File: src/rtl/disp_pkg.sv
// disp_pkg: shared widths, blank patterns, arbiter state encoding and an index helper.
`default_nettype none

package disp_pkg;

   localparam int DIGIT_W = 7;
   localparam int PAGE_W  = 28;
   localparam logic [DIGIT_W-1:0] SEG_BLANK  = 7'h7F;
   localparam logic [PAGE_W-1:0]  PAGE_BLANK = {(PAGE_W / DIGIT_W){SEG_BLANK}};

   typedef enum logic [1:0] {
      IDLE   = 2'd0,
      SHOW   = 2'd1,
      URGENT = 2'd2
   } disp_state_t;

   // Successor of idx in a ring of n entries.
   function automatic int wrap_inc(input int idx, input int n);
      return (idx + 1 >= n) ? 0 : idx + 1;
   endfunction

endpackage

`default_nettype wire

File: src/rtl/disp_rr_pick.sv
// disp_rr_pick: combinational search for the first set request at or after start (wrapping).
`default_nettype none

module disp_rr_pick #(
   parameter int N_SRC = 4,
   parameter int AW    = $clog2(N_SRC)
) (
   input  logic [N_SRC-1:0] req,
   input  logic [AW-1:0]    start,
   output logic             found,
   output logic [AW-1:0]    index
);

   logic [AW-1:0] cand;

   // Walk offsets from the far end so the closest hit is written last.
   always_comb begin
      found = 1'b0;
      index = '0;
      cand  = '0;
      for (int off = N_SRC - 1; off >= 0; off--) begin
         cand = AW'((int'(start) + off) % N_SRC);
         if (req[cand]) begin
            found = 1'b1;
            index = cand;
         end
      end
   end

endmodule

`default_nettype wire

File: src/rtl/disp_page_arbiter.sv
// disp_page_arbiter: round-robin display page sharing with a preemptive urgent page on source 0.
// Optional macro DISP_BLINK_EN makes the urgent page blink with half-period BLINK_CYCLES.
`default_nettype none

module disp_page_arbiter
   import disp_pkg::*;
#(
   parameter int N_SRC        = 4,
   parameter int DWELL_CYCLES = 200000000,
   parameter int BLINK_CYCLES = 25000000
) (
   input  logic                      clk_i,
   input  logic                      rst_ni,
   input  logic [N_SRC-1:0]          req_i,
   input  logic [PAGE_W*N_SRC-1:0]   data_i,
   input  logic                      urgent_i,
   output logic [PAGE_W-1:0]         number_o,
   output logic [$clog2(N_SRC)-1:0]  active_o,
   output logic                      valid_o,
   output logic [N_SRC-1:0]          ack_o
);

   localparam int AW = $clog2(N_SRC);
   localparam int CW = $clog2(DWELL_CYCLES);
   localparam logic [CW-1:0] DWELL_LAST = CW'(DWELL_CYCLES - 1);

   disp_state_t   state;
   logic [CW-1:0] cnt;
   logic [AW-1:0] rr_ptr;

   logic [PAGE_W-1:0] pages [N_SRC];
   logic [PAGE_W-1:0] urgent_page;
   logic              urgent_req, go_urgent, urgent_hold, advance, pick_found;
   logic [AW-1:0]     pick_start, pick_idx, after_active;

   for (genvar k = 0; k < N_SRC; k++) begin : g_page
      assign pages[k] = data_i[k*PAGE_W +: PAGE_W];
   end

   assign urgent_req   = urgent_i & req_i[0];
   assign go_urgent    = urgent_req && (state != URGENT);
   assign urgent_hold  = urgent_req && (state == URGENT);
   assign after_active = AW'(wrap_inc(int'(active_o), N_SRC));

   // Expiry and request drop share one search so a coincident pair advances once.
   always_comb begin
      pick_start = after_active;
      advance    = 1'b0;
      case (state)
         IDLE: begin
            pick_start = rr_ptr;
            advance    = 1'b1;
         end
         SHOW:    advance = !req_i[active_o] || (cnt == DWELL_LAST);
         URGENT: begin
            pick_start = AW'(1);
            advance    = !urgent_req;
         end
         default: advance = 1'b1;
      endcase
   end

   disp_rr_pick #(
      .N_SRC (N_SRC),
      .AW    (AW)
   ) u_pick (
      .req   (req_i),
      .start (pick_start),
      .found (pick_found),
      .index (pick_idx)
   );

`ifdef DISP_BLINK_EN
   localparam int BW = (BLINK_CYCLES > 1) ? $clog2(BLINK_CYCLES) : 1;
   localparam logic [BW-1:0] BLINK_LAST = BW'(BLINK_CYCLES - 1);

   logic [BW-1:0] blink_cnt;
   logic          blink_off, blink_off_nxt;

   assign blink_off_nxt = (blink_cnt == BLINK_LAST) ? ~blink_off : blink_off;
   assign urgent_page   = blink_off_nxt ? PAGE_BLANK : pages[0];

   always_ff @(posedge clk_i) begin
      if (!rst_ni || !urgent_hold) begin
         blink_cnt <= '0;
         blink_off <= 1'b0;
      end else if (blink_cnt == BLINK_LAST) begin
         blink_cnt <= '0;
         blink_off <= ~blink_off;
      end else begin
         blink_cnt <= blink_cnt + 1'b1;
      end
   end
`else
   assign urgent_page = pages[0];
`endif

   always_ff @(posedge clk_i) begin
      if (!rst_ni) begin
         state    <= IDLE;
         cnt      <= '0;
         rr_ptr   <= '0;
         active_o <= '0;
         valid_o  <= 1'b0;
         ack_o    <= '0;
         number_o <= PAGE_BLANK;
      end else begin
         ack_o <= '0;
         if (go_urgent) begin
            state    <= URGENT;
            cnt      <= '0;
            rr_ptr   <= AW'(1);
            active_o <= '0;
            valid_o  <= 1'b1;
            ack_o    <= N_SRC'(1);
            number_o <= pages[0];
         end else if (urgent_hold) begin
            cnt      <= '0;
            number_o <= urgent_page;
         end else if (advance && pick_found) begin
            state    <= SHOW;
            cnt      <= '0;
            rr_ptr   <= AW'(wrap_inc(int'(pick_idx), N_SRC));
            active_o <= pick_idx;
            valid_o  <= 1'b1;
            ack_o    <= N_SRC'(1) << pick_idx;
            number_o <= pages[pick_idx];
         end else if (advance) begin
            state    <= IDLE;
            cnt      <= '0;
            valid_o  <= 1'b0;
            number_o <= PAGE_BLANK;
         end else begin
            cnt      <= cnt + 1'b1;
            number_o <= pages[active_o];
         end
      end
   end

endmodule

`default_nettype wire

File: config.mk
export PLATFORM = ihp-sg13g2
export DESIGN_NAME = disp_page_arbiter
export DESIGN_NICKNAME = d
export VERILOG_FILES = /design/src/rtl/disp_pkg.sv /design/src/rtl/disp_rr_pick.sv /design/src/rtl/disp_page_arbiter.sv
export SDC_FILE = /design/constraint.sdc
export NUM_CORES = 1
export LEC_CHECK = 0
export ABC_AREA = 0
export BUFFER_PORTS_ARGS = -buffer_cell sg13g2_buf_4
export CORE_MARGIN = 20
export CORE_UTILIZATION = 33
export CTS_CLUSTER_DIAMETER = 40
export DETAILED_ROUTE_END_ITERATION = 6
export PLACE_DENSITY = 0.51
export SYNTH_ARGS = -nofsm -noshare
export SYNTH_HDL_FRONTEND = slang
export SYNTH_SLANG_ARGS = --single-unit
File: constraint.sdc
create_clock -name clk_i -period 2.58 [get_ports clk_i]
set_input_delay 0.387 -clock clk_i [delete_from_list [all_inputs] [get_ports clk_i]]
set_output_delay 0.387 -clock clk_i [all_outputs]
set_load 0.02 [all_outputs]
==> flow_metrics.tcl, run 1 <==
set metrics [dict create \
    status "finished with violations" \
    violations "max-fanout violations" \
    place_inst 756 \
    cellLeakagePower_nw 931 \
    clk_latency_ps 300 \
    synth_compound_area_share_pct 13.0 \
    end_kind "register" \
    overflow 0 \
    cts_buffer_depth 2 \
    final_cell_area_um2 12300 \
    drtIter0Drc 203 \
    crit_fanout 7 \
    place.gp.congestion 0.626 \
    grt_usage_pct 7.47 \
    cts_htree_levels 4 \
    final_cell_mix "153 x buf_4, 69 x nor2_1, 67 x dfrbpq_1, 67 x tiehi, 62 x a21oi_1" \
    cp.required_ps 2760 \
    routed_wl_um 22600 \
    synth_xor_area_share_pct 4.79 \
    final_common_cell "buf_4" \
    setup_viol 0 \
    clock-sinks 67 \
    vdd_ir_drop_max_v 0.00567 \
    finalSetupTns_ps 0 \
    grt_pass1_wl_um 34900 \
    slowest_delay_ps 290 \
    drv_fanout 1 \
    fin_crit_sh_pct 74.0 \
    critical_path.slowest_cell "buf_1" \
    crit_path_cell_trace "buf_1 -> buf_1 -> buf_1 -> buf_1 -> mux4_1 -> inv_1 -> a21oi_1 -> o21ai_1 -> o21ai_1" \
    io_buffers 153 \
    maxSlewViolCount 0 \
    clk_pin_slew_ps 30 \
    top_level_ports 154 \
    vias 4431 \
    crit_arrival_ps 2090 \
    viasPerCell 5.64 \
    ant_nets 0 \
    hold_violations 0 \
    fin_worst_skew_ps 9.30 \
    numCtsBuffers 17 \
    start_util_pct 34.0 \
    synth-simple-area-share_pct 13.3 \
    stdcell_count 786 \
    antennaDiodeCount 0 \
    grt_max_degree 17 \
    tap_cells 0 \
    syn_area_per_cell_um2 16.7 \
    syn-cell-area_um2 8790 \
    finalPower_w 0.00370 \
    slew_headroom_pct 84.6 \
    synth_top_area_cell "dfrbpq_1" \
    min_path_type "in -> reg" \
    synth_comb_area_leader "multiplexers" \
    rsz0062_at_grt "no" \
    grt_pass1_vias 4886 \
    coreArea_um2 25800 \
    post-route-min-period_ps 1910 \
    cpMostUsedCell "buf_1" \
    die_x_um 203 \
    fp.dieArea_um2 41300 \
    critPathBufInv 5 \
    cts_tree "built" \
    yosys_warnings 1 \
    postPlaceCellArea_um2 11500 \
    wl_per_cell_um 28.7 \
    cts_hold_buf 0 \
    synth.area.mux_share_pct 24.7 \
    synth.distinct_cells 33 \
    antenna_found_initial 0 \
    area_delta_synth_final_pct 40.0 \
    die_h_um 203 \
    ys_seq_elements 67 \
    critPathTopFamily "buffers and inverters" \
    drc 0 \
    crit_type "reg -> reg" \
    synth_top_area_share_pct 37.3 \
    cp-start-kind "register" \
    yosysSeqAreaShare_pct 37.3 \
    final_nets 894 \
    max_clock_freq_ghz 0.523 \
    postCtsSetupBuffers 0 \
    netlist_top_cells_area "dfrbpq_1 37%, mux4_1 13%, mux2_1 12%" \
    power_density_nw_per_um2 301 \
    netlist_instances 527 \
    fp-row-count 42 \
    drt_first_pass_iters 5 \
    post_cts_resized 0 \
    drive_gt1_share_pct 22.9 \
    dpl.hpwl_um 18900 \
    root_buffer "buf_8" \
    maxCapViolCount 0 \
    tightestPinTransition_ps 386 \
]
==> where the power goes <==
group / internal (W) / switching, W
registers: 0.00147 / 0.0000269
logic: 0.000466 / 0.000391
clock network: 0.000942 / 0.000400
total: 0.00288 / 0.000817
==> worst reg2reg max path, delay by kind of cell, from the launching register on <==
kind            cells  stage delay (ps)
flops               1              210
buf+inv             5             1100
compound gates      3              190
mux                 1              290
==> cells by family after synthesis <==
kind of cell / count (synthesis)
other: 1
buffers and inverters: 79
muxes: 88
and+or+nand+nor: 139
AOI/OAI and AO/OA: 124
DFF: 67
xor gates and xnor gates: 29
==> final timing paths <==
check / from / endpoint / slack [ps] / cells past startpoint
worst max-delay path: active_o[1] / number_o[17] / 670 / 9
worst min-delay path: rst_ni / valid_o / 270 / 3
worst max register to register: active_o[1] / number_o[17] / 670 / 9
worst min register to register: valid_o / valid_o / 290 / 2
==> registers in the layout (all words and copies together), names as in the netlist <==
| register | cells |
|---|---|
| cnt | 28 |
| rr_ptr | 2 |
| state | 2 |
| valid_o | 1 |
| number_o | 28 |
| active_o | 2 |
| ack_o | 4 |
==> layout make-up <==
| cell class | count | area [um^2] |
|---|---|---|
| clock buffers | 17 | 749 |
| tie cells | 67 | 486 |
| inverters | 36 | 196 |
| flip-flops and latches | 67 | 3280 |
| repair buffers | 206 | 2620 |
| clock inverters | 13 | 70.8 |
| multi-input cells | 380 | 4910 |
| fillers | 1522 | 13500 |
==> cell usage after synthesis, drive strengths merged <==
master	count
nor4	4
nand3b	3
inv	36
mux2	59
and4	2
buf	43
a21o	1
nor3	7
xor2	14
and2	9
nand2	16
and3	1
tiehi	1
nand4	7
nor2	69
dfrbpq	67
or3	1
a221oi	1
nor2b	4
nand2b	7
o21ai	59
mux4	29
or2	1
nand3	8
a21oi	63
xnor2	15
==> metal layers <==
metal,part of all wire [%],routed length [um],vias to the layer above,GRT usage [%]
Metal1,-,-,2368,-
Metal2,53,11900,1990,18.0
Metal3,46,10400,71,12.4
Metal4,1.6,351,2,0.127
Metal5,0.031,7,-,0
==> metrics by stage <==
step / worst slack (ps) / util [%] / hold slack [ps]
2_1_floorplan: 1050 / - / 282
3_5_place_dp: 619 / 44.5 / 289
5_1_grt: 425 / 47.6 / 273
4_1_cts: 627 / 47.6 / 260
3_3_place_gp: 595 / 44.5 / 285
6_report: 670 / 47.6 / 274
Note: power is estimated with default switching activity, not from simulation.
==> inputs of run 2 (changes only) <==
--- a/config.mk
+++ b/config.mk
@@ -11,7 +11,7 @@
 export CORE_UTILIZATION = 33
 export CTS_CLUSTER_DIAMETER = 40
 export DETAILED_ROUTE_END_ITERATION = 6
-export PLACE_DENSITY = 0.51
+export PLACE_DENSITY = 0.53
 export SYNTH_ARGS = -nofsm -noshare
 export SYNTH_HDL_FRONTEND = slang
 export SYNTH_SLANG_ARGS = --single-unit
==> constraint.sdc (replaced) <==
create_clock -name clk_i -period 1.72 [get_ports clk_i]
set_input_delay 0.258 -clock clk_i [delete_from_list [all_inputs] [get_ports clk_i]]
set_output_delay 0.258 -clock clk_i [all_outputs]
set_load 0.02 [all_outputs]
==> flow_metrics.tcl, run 2 (same netlist as run 1, synthesis figures left out) <==
set metrics [dict create \
    finalSetupTns_ps 0 \
    critPathBufInv 4 \
    clk_pin_slew_ps 30 \
    dpl.hpwl_um 19300 \
    metal2_usage_pct 19.0 \
    slew_headroom_pct 84.0 \
    die_h_um 203 \
    cp-start-kind "register" \
    ant_nets 0 \
    overflow 0 \
    crit_arrival_ps 1790 \
    final_cell_area_um2 12700 \
    antenna_found_initial 0 \
    drc 0 \
    vias 4476 \
    final_cell_mix "163 x buf_4, 68 x nor2_1, 67 x tiehi" \
    grt_pass1_wl_um 35500 \
    drv_fanout 1 \
    top_regs "cnt x28, number_o x28, ack_o x4" \
    grt_usage_pct 7.62 \
    final_common_cell "buf_4" \
    routed_wl_um 23200 \
    crit_path_cell_trace "buf_1 -> buf_1 -> buf_1 -> mux4_1 -> inv_1 -> a21oi_1 -> o21ai_1 -> o21ai_1" \
    startpoint "active_o[0]" \
    maxCapViolCount 0 \
    end_kind "register" \
    r2r_start "active_o[0]" \
    power_density_nw_per_um2 445 \
    max_clock_freq_ghz 0.617 \
    cts_buffer_depth 2 \
    cellLeakagePower_nw 911 \
    fin_worst_skew_ps 13.1 \
    die_x_um 203 \
    cts_hold_buf 0 \
    setup_viol 0 \
    area_delta_synth_final_pct 43.9 \
    cp.required_ps 1890 \
    cpMostUsedCell "buf_1" \
    vdd_ir_drop_max_v 0.0110 \
    fp.dieArea_um2 41300 \
    drive_gt1_share_pct 25.4 \
    min_path_type "in -> reg" \
    post-route-min-period_ps 1620 \
    cts_htree_levels 4 \
    violations "max-fanout violations" \
    finalPower_w 0.00563 \
    tap_cells 0 \
    crit_type "reg -> reg" \
    viasPerCell 5.58 \
    fin_crit_sh_pct 94.2 \
    seqCellArea_um2 3280 \
    antennaDiodeCount 0 \
    clk_latency_ps 300 \
    top_level_ports 154 \
    grt_max_degree 17 \
    crit_fanout 8 \
    nFillCells 1527 \
    final_nets 910 \
    postPlaceCellArea_um2 11700 \
    critPathTopFamily "buffers and inverters" \
    tightestPinTransition_ps 400 \
    status "finished with violations" \
    critical_path.slowest_cell "buf_1" \
    post-place-ws_ps 12.1 \
    metal3_usage_pct 12.2 \
    grt_pass1_vias 4891 \
    fp-row-count 42 \
    hold_violations 0 \
    grt_most_used_layer "Metal2" \
    drt_first_pass_iters 4 \
    place.gp.congestion 0.624 \
    io_buffers 153 \
    start_util_pct 34.0 \
    drtIter0Drc 257 \
    grt_use_metal4_pct 0 \
    finalWorstSetupSlack_ps 100 \
    slowest_delay_ps 360 \
    maxSlewViolCount 0 \
    coreArea_um2 25800 \
    rsz0062_at_grt "no" \
    clock-sinks 67 \
    multi_input_area_um2 4920 \
    root_buffer "buf_8" \
    hp-start "rst_ni" \
    wl_per_cell_um 28.9 \
    cts_tree "built" \
    numCtsBuffers 17 \
]
## run 2: cell type report
| type | instances | area share, % |
|---|---|---|
| Multi-Input combinational cell | 380 | 38.9 |
| Sequential cell | 67 | 26.0 |
| Timing Repair Buffer | 222 | 23.3 |
| Clock buffer | 17 | 5.92 |
| Tie cell | 67 | 3.84 |
| Inverter | 36 | 1.55 |
| Clock inverter | 13 | 0.559 |
## run 2: routing by layer
layer,vias up,part of all wire (%),wire [um]
Metal2,2025,54,12400
Metal1,2397,-,-
Metal4,0,0.92,214
Metal3,54,46,10600
Metal5,-,0,0
## run 2: path summary, 6_finish.rpt
path	slack, ps	to	depth (start not counted)
setup reg to reg	100	number_o[13]	8
hold / removal	140	ack_o[0]	2
setup / recovery	100	number_o[13]	8
hold reg to reg	310	valid_o	2
## run 2: power by group
part	internal [W]	total, W	switching, W
Clock	0.00141	0.00199	0.000579
Sequential	0.00221	0.00225	0.0000378
Combinational	0.000784	0.00139	0.000606
Total	0.00441	0.00563	0.00122
## run 2: stage by stage
step | hold slack, ps | utilization (%) | cells
2_1_floorplan | 282 | - | 593
3_3_place_gp | 309 | 45.3 | 765
3_5_place_dp | 309 | 45.3 | 765
4_1_cts | 130 | 48.5 | 796
5_1_grt | 128 | 49.0 | 802
6_report | 141 | 49.0 | 802
## run 2: what timing repair did
| action | 4_1_cts | 5_1_grt |
|---|---|---|
| setup buffers | 1 | 6 |
| endpoints found under the setup margin | 1 | 37 |
| gates cloned | 0 | 0 |
| gates resized for setup | 1 | 12 |
| pin swaps | 1 | 5 |
